$ cat src/rtl/imem_program_loader_if.sv
// Byte-stream input and instruction-memory write port of the program loader.
// The master side drives the stream and reload; the slave side is the loader.
interface imem_program_loader_if #(
   parameter int ADDR_W = 10
);
   logic              in_valid;
   logic [7:0]        in_data;
   logic              in_ready;
   logic              reload;
   logic              imem_we;
   logic [ADDR_W-1:0] imem_addr;
   logic [31:0]       imem_wdata;
   logic              core_rst;
   logic              done;
   logic              error;

   modport master (
      output in_valid, in_data, reload,
      input  in_ready, imem_we, imem_addr, imem_wdata, core_rst, done, error
   );

   modport slave (
      input  in_valid, in_data, reload,
      output in_ready, imem_we, imem_addr, imem_wdata, core_rst, done, error
   );
endinterface

$ cat src/rtl/imem_program_loader.sv
// Receives a framed program image (LEN_HI, LEN_LO, N big-endian words, XOR checksum)
// and writes it into instruction memory, holding the core in reset until it verifies.
//
// state    | meaning
// S_LEN_HI | waiting for the high byte of the word count
// S_LEN_LO | waiting for the low byte; range-checks the count
// S_DATA   | assembling payload bytes into words and writing them
// S_CSUM   | comparing the received checksum byte with the running XOR
// S_DONE   | image verified, core released; waits for reload
// S_ERR    | bad length or checksum, core held; waits for reload
module imem_program_loader #(
   parameter int ADDR_W = 10
) (
   input logic                  clk,
   input logic                  rst,
   imem_program_loader_if.slave bus
);
   typedef enum logic [2:0] {
      S_LEN_HI,
      S_LEN_LO,
      S_DATA,
      S_CSUM,
      S_DONE,
      S_ERR
   } state_t;

   localparam logic [16:0] MAX_WORDS = 17'd1 << ADDR_W;

   state_t            state, state_nxt;
   logic [7:0]        len_hi, len_hi_nxt;
   logic [15:0]       len, len_nxt;
   logic [1:0]        byte_cnt, byte_cnt_nxt;
   logic [23:0]       asm_q, asm_nxt;
   logic [ADDR_W:0]   word_idx, word_idx_nxt;
   logic [7:0]        csum, csum_nxt;
   logic              we, we_nxt;
   logic [ADDR_W-1:0] addr, addr_nxt;
   logic [31:0]       wdata, wdata_nxt;
   logic              core_rst, done, error;
   logic              ready, xfer, last_word;
   logic [15:0]       len_in;

   assign ready     = (state == S_LEN_HI) || (state == S_LEN_LO) ||
                      (state == S_DATA)   || (state == S_CSUM);
   assign xfer      = bus.in_valid && ready;
   assign len_in    = {len_hi, bus.in_data};
   // word_idx is one bit wider than the address so a full 2**ADDR_W image compares cleanly
   assign last_word = ((17'(word_idx) + 17'd1) == {1'b0, len});

   always_comb begin
      state_nxt    = state;
      len_hi_nxt   = len_hi;
      len_nxt      = len;
      byte_cnt_nxt = byte_cnt;
      asm_nxt      = asm_q;
      word_idx_nxt = word_idx;
      csum_nxt     = csum;
      we_nxt       = 1'b0;
      addr_nxt     = addr;
      wdata_nxt    = wdata;
      case (state)
         S_LEN_HI: begin
            if (xfer) begin
               len_hi_nxt = bus.in_data;
               csum_nxt   = csum ^ bus.in_data;
               state_nxt  = S_LEN_LO;
            end
         end
         S_LEN_LO: begin
            if (xfer) begin
               len_nxt  = len_in;
               csum_nxt = csum ^ bus.in_data;
               if ({1'b0, len_in} > MAX_WORDS) begin
                  state_nxt = S_ERR;
               end else if (len_in == 16'd0) begin
                  state_nxt = S_CSUM;
               end else begin
                  state_nxt = S_DATA;
               end
            end
         end
         S_DATA: begin
            if (xfer) begin
               csum_nxt     = csum ^ bus.in_data;
               byte_cnt_nxt = byte_cnt + 2'd1;
               asm_nxt      = {asm_q[15:0], bus.in_data};
               if (byte_cnt == 2'd3) begin
                  we_nxt       = 1'b1;
                  addr_nxt     = word_idx[ADDR_W-1:0];
                  wdata_nxt    = {asm_q, bus.in_data};
                  word_idx_nxt = word_idx + 1'b1;
                  if (last_word) begin
                     state_nxt = S_CSUM;
                  end
               end
            end
         end
         S_CSUM: begin
            if (xfer) begin
               state_nxt = (bus.in_data == csum) ? S_DONE : S_ERR;
            end
         end
         S_DONE, S_ERR: begin
            if (bus.reload) begin
               state_nxt    = S_LEN_HI;
               csum_nxt     = 8'd0;
               word_idx_nxt = '0;
               byte_cnt_nxt = 2'd0;
            end
         end
         default: state_nxt = S_LEN_HI;
      endcase
   end

   always_ff @(posedge clk or posedge rst) begin
      if (rst) begin
         state    <= S_LEN_HI;
         len_hi   <= 8'd0;
         len      <= 16'd0;
         byte_cnt <= 2'd0;
         asm_q    <= 24'd0;
         word_idx <= '0;
         csum     <= 8'd0;
         we       <= 1'b0;
         addr     <= '0;
         wdata    <= 32'd0;
         core_rst <= 1'b1;
         done     <= 1'b0;
         error    <= 1'b0;
      end else begin
         state    <= state_nxt;
         len_hi   <= len_hi_nxt;
         len      <= len_nxt;
         byte_cnt <= byte_cnt_nxt;
         asm_q    <= asm_nxt;
         word_idx <= word_idx_nxt;
         csum     <= csum_nxt;
         we       <= we_nxt;
         addr     <= addr_nxt;
         wdata    <= wdata_nxt;
         core_rst <= (state_nxt != S_DONE);
         done     <= (state_nxt == S_DONE);
         error    <= (state_nxt == S_ERR);
      end
   end

   assign bus.in_ready   = ready;
   assign bus.imem_we    = we;
   assign bus.imem_addr  = addr;
   assign bus.imem_wdata = wdata;
   assign bus.core_rst   = core_rst;
   assign bus.done       = done;
   assign bus.error      = error;
endmodule

$ cat src/flat_wrapper.sv
// flat-port wrapper written by rule: the top's interface ports become plain ports
module imem_program_loader_flat 
#(
   parameter int ADDR_W = 10
)
  (clk, rst, bus_in_valid, bus_in_data, bus_reload, bus_in_ready, bus_imem_we, bus_imem_addr, bus_imem_wdata, bus_core_rst, bus_done, bus_error);
  imem_program_loader_if #(.ADDR_W(ADDR_W)) bus_i ();
  input logic clk;
  input logic rst;
  input wire logic [$bits(bus_i.in_valid)-1:0] bus_in_valid;
  input wire logic [$bits(bus_i.in_data)-1:0] bus_in_data;
  input wire logic [$bits(bus_i.reload)-1:0] bus_reload;
  output wire logic [$bits(bus_i.in_ready)-1:0] bus_in_ready;
  output wire logic [$bits(bus_i.imem_we)-1:0] bus_imem_we;
  output wire logic [$bits(bus_i.imem_addr)-1:0] bus_imem_addr;
  output wire logic [$bits(bus_i.imem_wdata)-1:0] bus_imem_wdata;
  output wire logic [$bits(bus_i.core_rst)-1:0] bus_core_rst;
  output wire logic [$bits(bus_i.done)-1:0] bus_done;
  output wire logic [$bits(bus_i.error)-1:0] bus_error;
  assign bus_i.in_valid = bus_in_valid;
  assign bus_i.in_data = bus_in_data;
  assign bus_i.reload = bus_reload;
  assign bus_in_ready = bus_i.in_ready;
  assign bus_imem_we = bus_i.imem_we;
  assign bus_imem_addr = bus_i.imem_addr;
  assign bus_imem_wdata = bus_i.imem_wdata;
  assign bus_core_rst = bus_i.core_rst;
  assign bus_done = bus_i.done;
  assign bus_error = bus_i.error;
  imem_program_loader #(.ADDR_W(ADDR_W)) u_core (.clk(clk), .rst(rst), .bus(bus_i));
endmodule
$ cat config.mk
export PLATFORM = ihp-sg13g2
export DESIGN_NAME = imem_program_loader_flat
export DESIGN_NICKNAME = d
export VERILOG_FILES = /design/src/rtl/imem_program_loader_if.sv /design/src/rtl/imem_program_loader.sv /design/src/flat_wrapper.sv
export SDC_FILE = /design/constraint.sdc
export NUM_CORES = 1
export LEC_CHECK = 0
export ABC_AREA = 1
export BUFFER_PORTS_ARGS = -buffer_cell sg13g2_buf_2
export CAP_MARGIN = 0
export CORE_MARGIN = 17
export CORE_UTILIZATION = 40
export CTS_CLUSTER_SIZE = 7
export DETAILED_ROUTE_END_ITERATION = 10
export PLACE_DENSITY = 0.63
export REMOVE_ABC_BUFFERS = 1
export SLEW_MARGIN = 10
export SYNTH_ARGS = -nofsm -noshare
export SYNTH_HDL_FRONTEND = slang
export SYNTH_SLANG_ARGS = --single-unit
$ cat constraint.sdc
create_clock -name clk -period 3.3 [get_ports clk]
set_input_delay 0.66 -clock clk [delete_from_list [all_inputs] [get_ports clk]]
set_output_delay 0.66 -clock clk [all_outputs]
set_load 0.01 [all_outputs]
$ cat ihp-sg13g2_excerpts/config.mk
# From ihp-sg13g2/config.mk (excerpt)
# A value set with ?= is a default, which the design's own settings replace.
export DONT_USE_CELLS += \
sg13g2_lgcp_1 \
sg13g2_sighold \
sg13g2_slgcp_1 \
sg13g2_dfrbp_2
export IO_PLACER_V ?= Metal2
export IO_PLACER_H ?= Metal3
export CORE_MARGIN ?= 17.5
export PLACE_DENSITY ?= 0.65
export MIN_ROUTING_LAYER    ?= Metal2
export MAX_ROUTING_LAYER    ?= Metal5
$ cat ihp-sg13g2_excerpts/tech.lef
# From ihp-sg13g2/lef/sg13g2_tech.lef (excerpt)
LAYER Metal2
  TYPE ROUTING ;
  DIRECTION VERTICAL ;
  PITCH 0.48 ;
  WIDTH 0.20 ;
END Metal2
LAYER Metal3
  TYPE ROUTING ;
  DIRECTION HORIZONTAL ;
  PITCH 0.42 ;
  WIDTH 0.20 ;
END Metal3
LAYER Metal4
  TYPE ROUTING ;
  DIRECTION VERTICAL ;
  PITCH 0.48 ;
  WIDTH 0.20 ;
END Metal4
LAYER Metal5
  TYPE ROUTING ;
  DIRECTION HORIZONTAL ;
  PITCH 0.42 ;
  WIDTH 0.20 ;
END Metal5
# From ihp-sg13g2/lef/sg13g2_stdcell.lef (excerpt)
SITE CoreSite
  CLASS CORE ;
  SIZE 0.48 BY 3.78 ;
END CoreSite
$ cat ihp-sg13g2_excerpts/setRC.tcl
# From ihp-sg13g2/setRC.tcl (excerpt)
# kohm/um and pF/um, for estimates until the routed wires are extracted.
set_layer_rc -layer Metal2 -resistance 2.53519E-03 -capacitance 1.69121E-04
set_layer_rc -layer Metal3 -resistance 1.54329E-03 -capacitance 1.82832E-04
set_layer_rc -layer Metal4 -resistance 6.31424E-04 -capacitance 1.66454E-04
set_layer_rc -layer Metal5 -resistance 6.84051E-04 -capacitance 8.57431E-05
set_wire_rc -signal -resistance 2.07259E-03 -capacitance 1.73072E-04
set_wire_rc -clock -resistance 2.48603E-03 -capacitance 1.44812E-04
$ cat ihp-sg13g2_excerpts/cells.lib
/* Parts of the Liberty data used for synthesis and timing (excerpt, values as in the source).
   Cells: for some kinds of gate, the type with the most total area after synthesis (run 1). It also
   covers part of the worst setup path after synthesis (run 1). Delay tables are given for some arcs
   of that path, cut to the rows and columns near its slews and loads. Other cells, attributes and
   tables are omitted. */
/* ihp-sg13g2/lib/sg13g2_stdcell_typ_1p20V_25C.lib */
library (sg13g2_stdcell_typ_1p20V_25C) {
  delay_model : table_lookup;
  capacitive_load_unit (1,pf);
  leakage_power_unit : "1pW";
  time_unit : "1ns";
  voltage_unit : "1V";
  nom_temperature : 25;
  nom_voltage : 1.2;
  operating_conditions (sg13g2_stdcell_typ_1p20V_25C) {
    process : 1;
    temperature : 25;
    voltage : 1.2;
  }
  lu_table_template (TIMING_DELAY_7x7ds1) {
    variable_1 : input_net_transition;
    variable_2 : total_output_net_capacitance;
  }
  cell (sg13g2_a21oi_1) {
    area : 9.072;
    cell_leakage_power : 114.477;
    pin (Y) {
      direction : "output";
      function : "!((A1*A2)+B1)";
    }
    pin (A1) {
      direction : "input";
      capacitance : 0.00301392;
    }
    pin (A2) {
      direction : "input";
      capacitance : 0.00304949;
    }
    pin (B1) {
      direction : "input";
      capacitance : 0.00287829;
    }
  }
  cell (sg13g2_dfrbpq_1) {
    area : 48.9888;
    cell_leakage_power : 510.516;
    pin (Q) {
      direction : "output";
      function : "IQ";
    }
    pin (CLK) {
      direction : "input";
      capacitance : 0.00276968;
    }
    pin (D) {
      direction : "input";
      capacitance : 0.00141962;
    }
    pin (RESET_B) {
      direction : "input";
      capacitance : 0.00508666;
    }
    ff (IQ,IQN) {
      clear : "RESET_B'";
      clocked_on : "CLK";
      next_state : "D";
    }
  }
  cell (sg13g2_inv_1) {
    area : 5.4432;
    pin (Y) {
      direction : "output";
      function : "!(A)";
      timing () {
        related_pin : "A";
        timing_sense : negative_unate;
        timing_type : combinational;
        cell_fall (TIMING_DELAY_7x7ds1) {
          index_1 ("0.0186, 0.0966, 0.174");
          index_2 ("0.001, 0.0234");
          values ( \
            "0.0198838, 0.0721482", \
            "0.0396842, 0.11785", \
            "0.0504068, 0.151895" \
          );
        }
      }
    }
    pin (A) {
      direction : "input";
      capacitance : 0.00286745;
    }
  }
  cell (sg13g2_nand2_1) {
    area : 7.2576;
    pin (Y) {
      direction : "output";
      function : "!(A*B)";
      timing () {
        related_pin : "A";
        timing_sense : negative_unate;
        timing_type : combinational;
        cell_fall (TIMING_DELAY_7x7ds1) {
          index_1 ("0.0186, 0.0966, 0.174");
          index_2 ("0.001, 0.0234");
          values ( \
            "0.0301493, 0.124142", \
            "0.0529312, 0.165599", \
            "0.0657727, 0.201198" \
          );
        }
      }
    }
    pin (A) {
      direction : "input";
      capacitance : 0.00288593;
    }
    pin (B) {
      direction : "input";
      capacitance : 0.00297812;
    }
  }
  cell (sg13g2_nand2b_1) {
    area : 9.072;
    pin (Y) {
      direction : "output";
      function : "!(!A_N*B)";
      timing () {
        related_pin : "B";
        timing_sense : negative_unate;
        timing_type : combinational;
        cell_fall (TIMING_DELAY_7x7ds1) {
          index_1 ("0.0186, 0.0966, 0.174");
          index_2 ("0.001, 0.0234, 0.039");
          values ( \
            "0.0378554, 0.132506, 0.196462", \
            "0.0611691, 0.167966, 0.232847", \
            "0.0754259, 0.198831, 0.266945" \
          );
        }
      }
    }
    pin (A_N) {
      direction : "input";
      capacitance : 0.00224218;
    }
    pin (B) {
      direction : "input";
      capacitance : 0.00302537;
    }
  }
  cell (sg13g2_nor2_1) {
    area : 7.2576;
    cell_leakage_power : 82.9235;
    pin (Y) {
      direction : "output";
      function : "!(A+B)";
      timing () {
        related_pin : "B";
        timing_sense : negative_unate;
        timing_type : combinational;
        cell_rise (TIMING_DELAY_7x7ds1) {
          index_1 ("0.0186, 0.0966");
          index_2 ("0.001, 0.0234");
          values ( \
            "0.0354437, 0.167884", \
            "0.0583183, 0.203188" \
          );
        }
        cell_fall (TIMING_DELAY_7x7ds1) {
          index_1 ("0.0186, 0.0966");
          index_2 ("0.001, 0.0234, 0.039");
          values ( \
            "0.0219387, 0.0737406, 0.108211", \
            "0.0431965, 0.119781, 0.157191" \
          );
        }
      }
    }
    pin (A) {
      direction : "input";
      capacitance : 0.00304068;
    }
    pin (B) {
      direction : "input";
      capacitance : 0.00291906;
    }
  }
  cell (sg13g2_nor2_2) {
    area : 10.8864;
    pin (Y) {
      direction : "output";
      function : "!(A+B)";
      timing () {
        related_pin : "B";
        timing_sense : negative_unate;
        timing_type : combinational;
        cell_rise (TIMING_DELAY_7x7ds1) {
          index_1 ("0.0186, 0.0966");
          index_2 ("0.001, 0.0234, 0.039");
          values ( \
            "0.0310609, 0.0993172, 0.144975", \
            "0.0515849, 0.133242, 0.179925" \
          );
        }
      }
    }
    pin (A) {
      direction : "input";
      capacitance : 0.00580332;
    }
    pin (B) {
      direction : "input";
      capacitance : 0.00560432;
    }
  }
  cell (sg13g2_o21ai_1) {
    area : 9.072;
    cell_leakage_power : 126.64;
    pin (Y) {
      direction : "output";
      function : "!((A1+A2)*B1)";
    }
    pin (A1) {
      direction : "input";
      capacitance : 0.00337155;
    }
    pin (A2) {
      direction : "input";
      capacitance : 0.0033406;
    }
    pin (B1) {
      direction : "input";
      capacitance : 0.00320963;
    }
  }
}
* The excerpt's cells in the synthesized netlist (run 1)
Cells by type:
- dfrbpq_1 | count 118, total area 5780.7 µm²
- nor2_1 | count 73, total area 529.8 µm²
- a21oi_1 | count 56, total area 508.0 µm²
- o21ai_1 | count 53, total area 480.8 µm²
- nand2_1 | count 64, total area 464.5 µm²
- inv_1 | count 66, total area 359.3 µm²
- nand2b_1 | count 3, total area 27.2 µm²
- nor2_2 | count 2, total area 21.8 µm²
- types not in the excerpt (16) | count 102, total area 1144.9 µm²
- all cells | count 537, total area 9316.9 µm²

* Cell delays on the worst setup path before layout (run 1)
OpenSTA, ideal clock, no wires.
Start of the path: path type in2reg, input arrival 0.6600 ns
Arcs:
- inv_1 | arc A -> Y, transitions rise -> fall, input slew 0.0000 ns, fanout 4, output load 0.0121 pF, arc delay 0.0381 ns
- nor2_1 | arc B -> Y, transitions fall -> rise, input slew 0.0391 ns, fanout 4, output load 0.0121 pF, arc delay 0.1085 ns
- nand2b_1 | arc B -> Y, transitions rise -> fall, input slew 0.1186 ns, fanout 1, output load 0.0028 pF, arc delay 0.0744 ns
- nor2_1 | arc B -> Y, transitions fall -> rise, input slew 0.0422 ns, fanout 1, output load 0.0029 pF, arc delay 0.0541 ns
- nand2_1 | arc A -> Y, transitions rise -> fall, input slew 0.0475 ns, fanout 1, output load 0.0028 pF, arc delay 0.0469 ns
- nor2_1 | arc B -> Y, transitions fall -> rise, input slew 0.0344 ns, fanout 1, output load 0.0029 pF, arc delay 0.0517 ns
- nand2_1 | arc A -> Y, transitions rise -> fall, input slew 0.0460 ns, fanout 1, output load 0.0028 pF, arc delay 0.0464 ns
- nor2_1 | arc B -> Y, transitions fall -> rise, input slew 0.0341 ns, fanout 1, output load 0.0029 pF, arc delay 0.0516 ns
- nand2_1 | arc A -> Y, transitions rise -> fall, input slew 0.0459 ns, fanout 1, output load 0.0028 pF, arc delay 0.0464 ns
- nor2_1 | arc B -> Y, transitions fall -> rise, input slew 0.0341 ns, fanout 1, output load 0.0029 pF, arc delay 0.0515 ns
- nand3_1 | arc A -> Y, transitions rise -> fall, input slew 0.0458 ns, fanout 1, output load 0.0055 pF, arc delay 0.0807 ns
- nor2_2 | arc B -> Y, transitions fall -> rise, input slew 0.0734 ns, fanout 1, output load 0.0029 pF, arc delay 0.0521 ns
- nand3_1 | arc A -> Y, transitions rise -> fall, input slew 0.0409 ns, fanout 2, output load 0.0085 pF, arc delay 0.0982 ns
- nand2_2 | arc A -> Y, transitions fall -> rise, input slew 0.0965 ns, fanout 3, output load 0.0074 pF, arc delay 0.0516 ns
- nor2_1 | arc B -> Y, transitions rise -> fall, input slew 0.0404 ns, fanout 1, output load 0.0014 pF, arc delay 0.0290 ns
At the end point: data arrival time 1.5412 ns, data required time 3.1816 ns, path slack 1.6404 ns

==> run_results.csv, run 1 <==
group,metric,value,unit
outcome,outcome,"finished, violations left",
outcome,failed_checks,"max-fanout violations",
sta,grt_setup_unrepaired,"false",
grt,gr-usage-all-layers,0.0664,
die,start_util,0.415,
layout,antenna_cells_inserted,0,
sta,setup_viol_count_final,0,
clock_tree,clock_tree.htree_level_count,5,
die,vertical_extent_of_the_die,187,um
grt,grt_max_degree,17,
synth,yosys_register_bits,118,
worst_setup_path,critPathCaptureType,"register",
layout,final_util,0.515,
pwr,leakagePower,761,nW
die,chipWidth,187,um
layout,post_route_insts_no_fill,679,
sta,final.min_clock_period,1.86,ns
sta,worst_clock_skew,0.00468,ns
grt,globalRouteOverflowTotal,0,
sta,max_fanout_violation_count,1,
sta,final-max-slew-violation-count,0,
worst_setup_path,rr_worst_depth,10,
worst_hold_path,worst_hold_startpoint,"u_core.asm_q[0]",
detailed_routing,routed-via-count,3897,
worst_setup_path,critical_path.reg2reg.endpoint,"u_core.bus.imem_wdata[30]",
worst_setup_path,worst-endpoint-arrival,2.10,ns
layout,final_nets,683,
layout,post_route_cells_drive_above_1_share,0.177,
worst_setup_path,r2r_slack,1.44,ns
detailed_routing,postRouteWirelength,16.5,mm
synth,synth_cell_type_count,24,
worst_setup_path,cp_max_fo,8,
worst_setup_path,worst-setup-path-type,"reg2reg",
worst_setup_path,reg2reg_from,"u_core.state[1]",
detailed_routing,drt.antenna.violating_nets,0,
layout,flow.area_growth_from_synthesis,24.1,%
sta,finalWorstSetupSlack,1.44,ns
sta,worst_slew_margin_rel,0.869,
clock_tree,cts.reportedPaths.clkPinSlew,0.02,ns
synth,post_synth_inst_count,537,
place,io_buffer_count,58,
grt,grt_pass1_vias,4177,
die,placeableCoreArea,22400,um2
clock_tree,cts_sinks,118,
synth,synthesized_area_per_cell,17.3,um2
clock_tree,post-cts-setup-buffer-count,0,
die,dieArea,34800,um2
grt,antenna_found_initial,0,
die,io_pins,59,
clock_tree,max-clock-path-buffers,3,
grt,grt_first_pass_wirelength,26.6,mm
place,detailedPlace.worstSlack,1.11,ns
detailed_routing,drt-vias-per-instance,5.74,
clock_tree,clkLatencyLatePin,0.36,ns
synth,synth_top_cells_by_area,"sg13g2_dfrbpq_1 (62%), sg13g2_nor2_1 (5.7%), sg13g2_a21oi_1 (5.5%)",
flow_run,max-cap-violations,0,
layout,area.sequential,5780,um2
worst_hold_path,hold_path_depth,2,
place,gp_congestion,0.481,
clock_tree,holdBufCountCts,0,
detailed_routing,post-route-drc-count,0,
synth,ys.warnings.count,1,
sta,timing.final.crit_share,0.564,
worst_hold_path,min_delay_worst_type,"reg2reg",
place,dp_hpwl,12.2,mm
place,dp_cells,620,
worst_setup_path,setup.worst_path.start_class,"register",
synth,post_synth_instance_area,9320,um2
clock_tree,cts_inserted_buffers,49,
detailed_routing,post_drt_wl_per_cell,24.3,um
detailed_routing,drt_first_pass_iters,4,
pwr,vdd.ir_drop.worst,4370,uV
sta,setup_total_negative_slack,0,ns
synth,synthDominantAreaCellType,"sg13g2_dfrbpq_1",
layout,fillerInstances,1248,
die,num_tap_cells,0,
sta,maxClockFrequency,538,MHz
clock_tree,cts_tree,"done",
sta,hold_violations,0,
clock_tree,cts.root.buffer_cell,"sg13g2_buf_8",
synth,netlist.area_leader.share,0.620,
worst_setup_path,setup.worst_path.end,"u_core.bus.imem_wdata[30]",
layout,multi_input_area,2960,um2
clock_tree,cts-resized-gates,0,
die,number_of_rows_created_at_floorplan,39,
pwr,power_density,504,nW/um2
worst_setup_path,cp-startpoint,"u_core.state[1]",
synth,seq_area_frac_synth,0.620,
worst_setup_path,cp.required,3.54,ns
sta,timing_worst_slew_pin_value,0.329,ns
detailed_routing,drt-initial-drc-count,183,
==> kinds of logic after synthesis <==
logic type / share of synthesized area
XOR/XNOR: 0.0312
AND/OR/NAND/NOR: 0.162
multiplexers: 0.0175
buffers and inverters: 0.0613
AO/OA/AOI/OAI: 0.107
flip-flops: 0.620
==> layer usage <==
layer / routed length [um] / track usage
Metal5: 8 / 0
Metal2: 8880 / 0.162
Metal4: 94 / 0
Metal3: 7550 / 0.109
==> registers in the layout, summed over array words and instances (netlist names) <==
name / count
u_core.bus.done: 1
u_core.csum: 8
u_core.bus.error: 1
u_core.bus.core_rst: 1
u_core.asm_q: 24
u_core.bus.imem_wdata: 32
u_core.len: 16
u_core.byte_cnt: 2
u_core.bus.imem_addr: 10
u_core.len_hi: 8
u_core.word_idx: 11
u_core.bus.imem_we: 1
u_core.state: 3
==> critical path: stages (launching register included) <==
cell and delay (ns):
sg13g2_dfrbpq_1 0.20, sg13g2_inv_1 0.05, sg13g2_nor2_1 0.10, sg13g2_nand2_1 0.10, sg13g2_nor2_1 0.16, sg13g2_inv_1 0.10
sg13g2_nor2_1 0.22, sg13g2_buf_2 0.21, sg13g2_buf_1 0.19, sg13g2_buf_1 0.20, sg13g2_mux2_1 0.19
==> cell type report <==
class,count,share of cell area
Sequential cell,118,0.500
Multi-Input combinational cell,327,0.256
Clock buffer,49,0.130
Timing Repair Buffer,108,0.0771
Inverter,67,0.0317
Clock inverter,10,0.00471
==> synth_stat cells, drive strengths merged <==
master	n
a21o	1
a21oi	56
buf	25
dfrbpq	118
inv	67
mux2	9
nand2	69
nand2b	4
nand3	25
nand3b	1
nand4	4
nor2	75
nor3	9
nor4	1
o21ai	53
xnor2	9
xor2	11
==> placed cells by master (no fill, tap or decap), types with 5 or more instances in the layout <==
cell type	n
sg13g2_inv_1	76
sg13g2_nand3_1	25
sg13g2_xor2_1	11
sg13g2_buf_16	16
sg13g2_a21oi_1	56
sg13g2_buf_1	49
sg13g2_nor3_1	6
sg13g2_nor2_1	73
sg13g2_buf_2	59
sg13g2_mux2_1	9
sg13g2_xnor2_1	9
sg13g2_buf_8	33
sg13g2_o21ai_1	53
sg13g2_nand2_1	64
sg13g2_dfrbpq_1	118
sg13g2_nand2_2	5
==> how the worst min path moves through the flow <==
| stage | endpoint | slack, ns |
|---|---|---|
| CTS | u_core.asm_q[12] | 0.28 |
| floorplan | u_core.asm_q[10] | 0.27 |
| finish | u_core.asm_q[8] | 0.28 |
| detailed placement | u_core.asm_q[12] | 0.28 |
| global route | u_core.len_hi[5] | 0.30 |
| global placement | u_core.asm_q[23] | 0.27 |
==> metrics by stage <==
step	cell area, um2	power (W)	hold WS (ns)
6_report	11600	0.00583	0.283
5_1_grt	11600	0.00610	0.302
4_1_cts	11600	0.00586	0.280
3_5_place_dp	10000	0.00384	0.276
3_3_place_gp	10000	0.00380	0.274
2_1_floorplan	9110	0.00349	0.268
==> report_power, final <==
group          switching, W  internal [W]
clock network      0.000565       0.00144
registers          0.000212       0.00271
logic              0.000521      0.000387
(Power assumes the default switching activity.)
==> inputs of run 2 (changes only) <==
Settings changed: PLACE_DENSITY 0.63 to 0.65.
Clock period 3.3 ns to 1.7 ns, I/O delays scaled along.
==> run 2 against run 1 <==
Compared with the run above: highest routed layer is now Metal4; the run still ends with max-fanout violations unresolved; critical endpoint is now u_core.bus.imem_wdata[31]; core utilization is 0.48 points higher; via count is 3.1% higher; clock-buffer cell count stayed put; final cell count is 1.2% higher; maximum frequency is 20% higher; sequential share of layout area is 0.46 points lower.
==> run_results.csv, run 2 (synthesis results as in run 1) <==
group,metric,value,unit
pwr,leakagePower,754,nW
grt,antenna_found_initial,0,
sta,maxClockFrequency,646,MHz
sta,setup_viol_count_final,0,
sta,timing.final.crit_share,0.910,
detailed_routing,postRouteWirelength,17.0,mm
sta,grt_setup_unrepaired,"false",
clock_tree,cts-resized-gates,0,
worst_hold_path,min_delay_worst_type,"in2reg",
grt,grt_first_pass_wirelength,27.2,mm
clock_tree,max-clock-path-buffers,3,
sta,hold_violations,0,
detailed_routing,detail_route.wirelength.metal2,9.14,mm
sta,max_fanout_violation_count,1,
place,io_buffer_count,58,
layout,post_route_insts_no_fill,687,
pwr,vdd.ir_drop.worst,9780,uV
outcome,failed_checks,"max-fanout violations",
clock_tree,cts_sinks,118,
clock_tree,clkLatencyLatePin,0.37,ns
die,chipWidth,187,um
layout,fillerInstances,1257,
pwr,totalPowerFinal,0.0114,W
worst_setup_path,cp-startpoint,"u_core.state[1]",
die,number_of_rows_created_at_floorplan,39,
detailed_routing,drt-initial-drc-count,272,
layout,post_route_cells_drive_above_1_share,0.191,
layout,final_common_cell,"sg13g2_dfrbpq_1",
die,vertical_extent_of_the_die,187,um
detailed_routing,routed-via-count,4019,
worst_hold_path,whs_endpoint,"u_core.asm_q[1]",
detailed_routing,metal3_routed_length,7.52,mm
grt,gr-usage-all-layers,0.0680,
flow_run,max-cap-violations,0,
worst_setup_path,setup.worst_path.start_class,"register",
layout,final_util,0.520,
die,io_pins,59,
place,dp_hpwl,12.3,mm
sta,worst_slew_margin_rel,0.872,
worst_hold_path,worst_hold_startpoint,"bus_in_data[1]",
worst_setup_path,cp.required,1.94,ns
detailed_routing,drt-vias-per-instance,5.85,
clock_tree,post-cts-setup-buffer-count,0,
worst_setup_path,cp_max_fo,8,
die,placeableCoreArea,22400,um2
sta,final-max-slew-violation-count,0,
clock_tree,cts_tree,"done",
worst_setup_path,reg2reg_from,"u_core.state[1]",
detailed_routing,metal4WireLength,342,um
grt,globalRouteOverflowTotal,0,
die,num_tap_cells,0,
sta,timing_worst_slew_pin_value,0.320,ns
layout,final_cell_mix,"sg13g2_dfrbpq_1 (118), sg13g2_inv_1 (76), sg13g2_nor2_1 (73)",
grt,grt_max_degree,17,
outcome,outcome,"finished, violations left",
grt,grt_pass1_vias,4310,
layout,final_nets,691,
clock_tree,holdBufCountCts,0,
clock_tree,cts_inserted_buffers,49,
worst_setup_path,worst-setup-path-type,"reg2reg",
worst_setup_path,critPathCaptureType,"register",
die,start_util,0.415,
clock_tree,cts.reportedPaths.clkPinSlew,0.02,ns
layout,flip_flop_count_of_the_largest_register_after_layout,32,
clock_tree,cts.root.buffer_cell,"sg13g2_buf_8",
detailed_routing,post-route-drc-count,0,
layout,flow.area_growth_from_synthesis,25.2,%
layout,antenna_cells_inserted,0,
detailed_routing,drt.antenna.violating_nets,0,
worst_setup_path,rr_worst_depth,11,
sta,final.min_clock_period,1.55,ns
worst_setup_path,critical_path.reg2reg.endpoint,"u_core.bus.imem_wdata[31]",
place,gp_congestion,0.474,
pwr,power_density,974,nW/um2
worst_hold_path,hold_path_depth,3,
worst_setup_path,worst-endpoint-arrival,1.78,ns
place,dp_cells,628,
die,dieArea,34800,um2
detailed_routing,post_drt_wl_per_cell,24.8,um
worst_setup_path,r2r_slack,0.15,ns
detailed_routing,drt_first_pass_iters,6,
sta,worst_clock_skew,0.0162,ns
clock_tree,clock_tree.htree_level_count,5,
==> run 2: worst max path at each step <==
stage	cells past startpoint	slack (ns)	end
5_1_grt	10	0.003	u_core.bus.error
6_report	11	0.15	u_core.bus.imem_wdata[31]
3_3_place_gp	16	0.18	u_core.bus.core_rst
2_1_floorplan	7	-2.33	u_core.word_idx[0]
3_5_place_dp	15	0.15	u_core.bus.error
4_1_cts	10	0.16	u_core.word_idx[7]
==> run 2: area by class of cell <==
cell class / count / area, um2 / area share
clock inverters: 10 / 54.4 / 0.00466
repair buffers: 116 / 998 / 0.0855
flip-flops and latches: 118 / 5780 / 0.495
inverters: 67 / 367 / 0.0314
clock buffers: 49 / 1500 / 0.129
multi-input cells: 327 / 2960 / 0.254
==> run 2: stage by stage <==
stage | setup slack [ns] | setup TNS [ns] | instance area, um2 | hold WS, ns
after floorplan | -2.33 | -206.41 | 9110 | 0.268
after global placement | 0.185 | 0 | 10100 | 0.272
after detailed placement | 0.146 | 0 | 10100 | 0.282
after CTS | 0.163 | 0 | 11700 | 0.149
after global routing | 0.00262 | 0 | 11700 | 0.129
final | 0.153 | 0 | 11700 | 0.167
==> run 2: critical path, stage by stage (launching register included) <==
cell and delay, ns:
sg13g2_dfrbpq_1 0.22, sg13g2_inv_1 0.07, sg13g2_nor2_1 0.09, sg13g2_nand2_1 0.11, sg13g2_nor2_1 0.14, sg13g2_inv_1 0.09, sg13g2_nor2_1 0.18, sg13g2_buf_8 0.15
sg13g2_buf_2 0.12, sg13g2_buf_2 0.14, sg13g2_nor2_1 0.05, sg13g2_a21oi_1 0.07
==> run 2: routing by layer <==
metal   track usage  up-vias  part of all wire
Metal3        0.109       75              0.44
Metal5            0        -                 0
Metal4            0        0             0.020
Metal1            -     2119                 -
Metal2        0.170     1825              0.54
==> run 2: power by group <==
part | internal (W) | total [W] | switching [W]
sequential | 0.00525 | 0.00567 | 0.000421
clock | 0.00280 | 0.00391 | 0.00111
combinational | 0.000765 | 0.00179 | 0.00102
total | 0.00882 | 0.0114 | 0.00255
==> inputs of run 3 (changes only) <==
Settings changed: ABC_AREA 1 to unset, CORE_ASPECT_RATIO set to 1.5.
==> run 3 against run 2 <==
Compared with the run above: the run still ends with max-fanout violations unresolved; synthesized cell count shrank 16%; total power decreased by 15%; first-iteration DRC count decreased by 35%; sequential share of layout area shrank 1.0 points; non-clock buffer count did not move; flip-flop and latch count is the same.
==> run_results.csv, run 3 <==
group,metric,value,unit
worst_setup_path,critical_path.reg2reg.endpoint,"u_core.state[0]",
detailed_routing,drt-initial-drc-count,176,
worst_setup_path,r2r_slack,0.28,ns
sta,worst_slew_margin_rel,0.865,
sta,maxClockFrequency,706,MHz
grt,grt_pass1_vias,3921,
detailed_routing,post-route-drc-count,0,
synth,post_synth_instance_area,9760,um2
worst_setup_path,rr_worst_depth,7,
clock_tree,clock_tree.htree_level_count,5,
synth,yosys_register_bits,118,
grt,gr-usage-all-layers,0.0652,
layout,antenna_cells_inserted,0,
place,detailedPlace.worstSlack,0.0177,ns
die,dieArea,36400,um2
pwr,leakagePower,851,nW
worst_hold_path,hold_path_depth,3,
worst_hold_path,whs_endpoint,"u_core.csum[1]",
pwr,net_sw_power,0.00188,W
clock_tree,max-clock-path-buffers,3,
die,chipWidth,162,um
die,start_util,0.406,
outcome,failed_checks,"max-fanout violations",
worst_setup_path,reg2reg_from,"u_core.word_idx[2]",
clock_tree,holdBufCountCts,0,
detailed_routing,postRouteWirelength,17.1,mm
pwr,power_frac_seq,0.488,
pwr,vdd.ir_drop.worst,7270,uV
worst_setup_path,critPathCaptureType,"register",
worst_setup_path,worst-endpoint-arrival,1.64,ns
place,io_buffer_count,58,
layout,fillerInstances,1310,
grt,globalRouteOverflowTotal,0,
synth,synthDominantAreaCellType,"sg13g2_dfrbpq_1",
place,post_dp_cell_area,10400,um2
worst_hold_path,worst_hold_startpoint,"bus_in_data[1]",
synth,synth_cell_type_count,31,
pwr,switching_share,0.193,
detailed_routing,routed-via-count,3760,
synth,yosysMostFrequentCell,"sg13g2_dfrbpq_1",
layout,final_common_cell,"sg13g2_dfrbpq_1",
synth,synth_top_cells_by_area,"sg13g2_dfrbpq_1 (59%), sg13g2_mux2_1 (17%), sg13g2_o21ai_1 (4.6%)",
worst_setup_path,setup.worst_path.start_class,"register",
synth,synthesized_area_per_cell,21.6,um2
clock_tree,cts.reportedPaths.clkPinSlew,0.03,ns
die,number_of_rows_created_at_floorplan,50,
layout,post_route_cells_drive_above_1_share,0.217,
detailed_routing,post_drt_wl_per_cell,29.0,um
sta,finalWorstSetupSlack,0.284,ns
pwr,p_int,0.00784,W
synth,netlist.area_leader.share,0.592,
grt,antenna_found_initial,0,
layout,final_cell_mix,"sg13g2_dfrbpq_1 (118), sg13g2_mux2_1 (90), sg13g2_buf_2 (71)",
clock_tree,clkLatencyLatePin,0.37,ns
clock_tree,cts_tree,"done",
sta,grt_setup_unrepaired,"false",
clock_tree,cts-resized-gates,0,
pwr,power_frac_comb,0.111,
grt,grt_first_pass_wirelength,26.8,mm
worst_setup_path,worst-setup-path-type,"reg2reg",
flow_run,max-cap-violations,0,
synth,ys.warnings.count,1,
place,dp_hpwl,12.8,mm
worst_setup_path,cp_max_fo,7,
detailed_routing,drt.antenna.violating_nets,0,
sta,max_fanout_violation_count,1,
layout,multi_input_area,3470,um2
sta,final.min_clock_period,1.42,ns
synth,seq_area_frac_synth,0.592,
pwr,power_density,815,nW/um2
layout,flow.area_growth_from_synthesis,22.1,%
sta,worst_clock_skew,0.0121,ns
layout,postLayoutCellArea,11900,um2
layout,post_route_insts_no_fill,591,
place,gp_congestion,0.491,
detailed_routing,drt-vias-per-instance,6.36,
sta,hold_violations,0,
synth,post_synth_inst_count,452,
worst_hold_path,min_delay_worst_type,"in2reg",
sta,timing.final.crit_share,0.833,
synth,dominantRegCellSynth,"sg13g2_dfrbpq_1",
worst_setup_path,cp.required,1.92,ns
layout,flip_flop_count_of_the_largest_register_after_layout,32,
die,io_pins,59,
sta,setup_viol_count_final,0,
outcome,outcome,"finished, violations left",
die,placeableCoreArea,24000,um2
layout,area.sequential,5780,um2
layout,final_nets,595,
detailed_routing,drt_first_pass_iters,4,
die,vertical_extent_of_the_die,225,um
clock_tree,cts_inserted_buffers,49,
sta,final-max-slew-violation-count,0,
clock_tree,cts.root.buffer_cell,"sg13g2_buf_8",
die,num_tap_cells,0,
grt,grt_max_degree,17,
sta,timing_worst_slew_pin_value,0.339,ns
clock_tree,post-cts-setup-buffer-count,0,
place,dp_cells,532,
synth,yosys-top-cells-count,"sg13g2_dfrbpq_1 (118), sg13g2_mux2_1 (90), sg13g2_o21ai_1 (50)",
pwr,power.clock.fraction,0.401,
clock_tree,cts_sinks,118,
sta,worst_case_hold_slack,0.227,ns
run 3: how the worst max path moves through the flow:
| stage | start | cells past startpoint | to |
|---|---|---|---|
| after floorplan | rst | 1 | u_core.asm_q[0] |
| after global placement | bus_in_data[7] | 7 | u_core.bus.core_rst |
| after detailed placement | bus_in_data[7] | 7 | u_core.bus.core_rst |
| after CTS | u_core.word_idx[2] | 7 | u_core.state[0] |
| after global routing | u_core.state[2] | 8 | u_core.word_idx[4] |
| final | u_core.word_idx[2] | 7 | u_core.state[0] |
run 3: power by group through the flow:
| stage | registers [W] | clock network (W) | logic, W |
|---|---|---|---|
| 2_1_floorplan | 0.00471 | 0 | 0.000797 |
| 3_3_place_gp | 0.00475 | 0 | 0.00104 |
| 3_5_place_dp | 0.00477 | 0 | 0.00107 |
| 4_1_cts | 0.00474 | 0.00392 | 0.00108 |
| 5_1_grt | 0.00478 | 0.00407 | 0.00119 |
| 6_report | 0.00474 | 0.00389 | 0.00108 |
run 3: cells by family after synthesis:
logic type      synth area share
compound gates            0.0682
simple gates               0.102
buf+inv                   0.0519
flops                      0.592
mux                        0.167
xor+xnor                  0.0179
run 3: layout make-up:
type / instances / area share
Sequential cell: 118 / 0.485
Multi-Input combinational cell: 284 / 0.291
Clock buffer: 49 / 0.126
Timing Repair Buffer: 116 / 0.0862
Inverter: 14 / 0.00685
Clock inverter: 10 / 0.00457
run 3: worst max-delay path, cell delays in order, from the launching register on:
cell	delay, ns
sg13g2_dfrbpq_1	0.24
sg13g2_nand3_1	0.18
sg13g2_buf_1	0.16
sg13g2_nor3_1	0.16
sg13g2_mux2_1	0.13
sg13g2_a21oi_1	0.06
sg13g2_or4_1	0.23
sg13g2_o21ai_1	0.11
run 3: metal layers:
metal	vias up	track usage	wire length [um]
Metal1	1946	-	-
Metal5	-	0	0
Metal3	63	0.0907	6810
Metal4	0	0.000989	410
Metal2	1751	0.179	9920
run 3: stage by stage:
stage | total power, W | setup TNS [ns] | utilization
after floorplan | 0.00550 | -131.38 | -
after global placement | 0.00579 | 0 | 0.431
after detailed placement | 0.00584 | 0 | 0.431
after CTS | 0.00974 | 0 | 0.496
after global routing | 0.0100 | 0 | 0.496
final | 0.00971 | 0 | 0.496
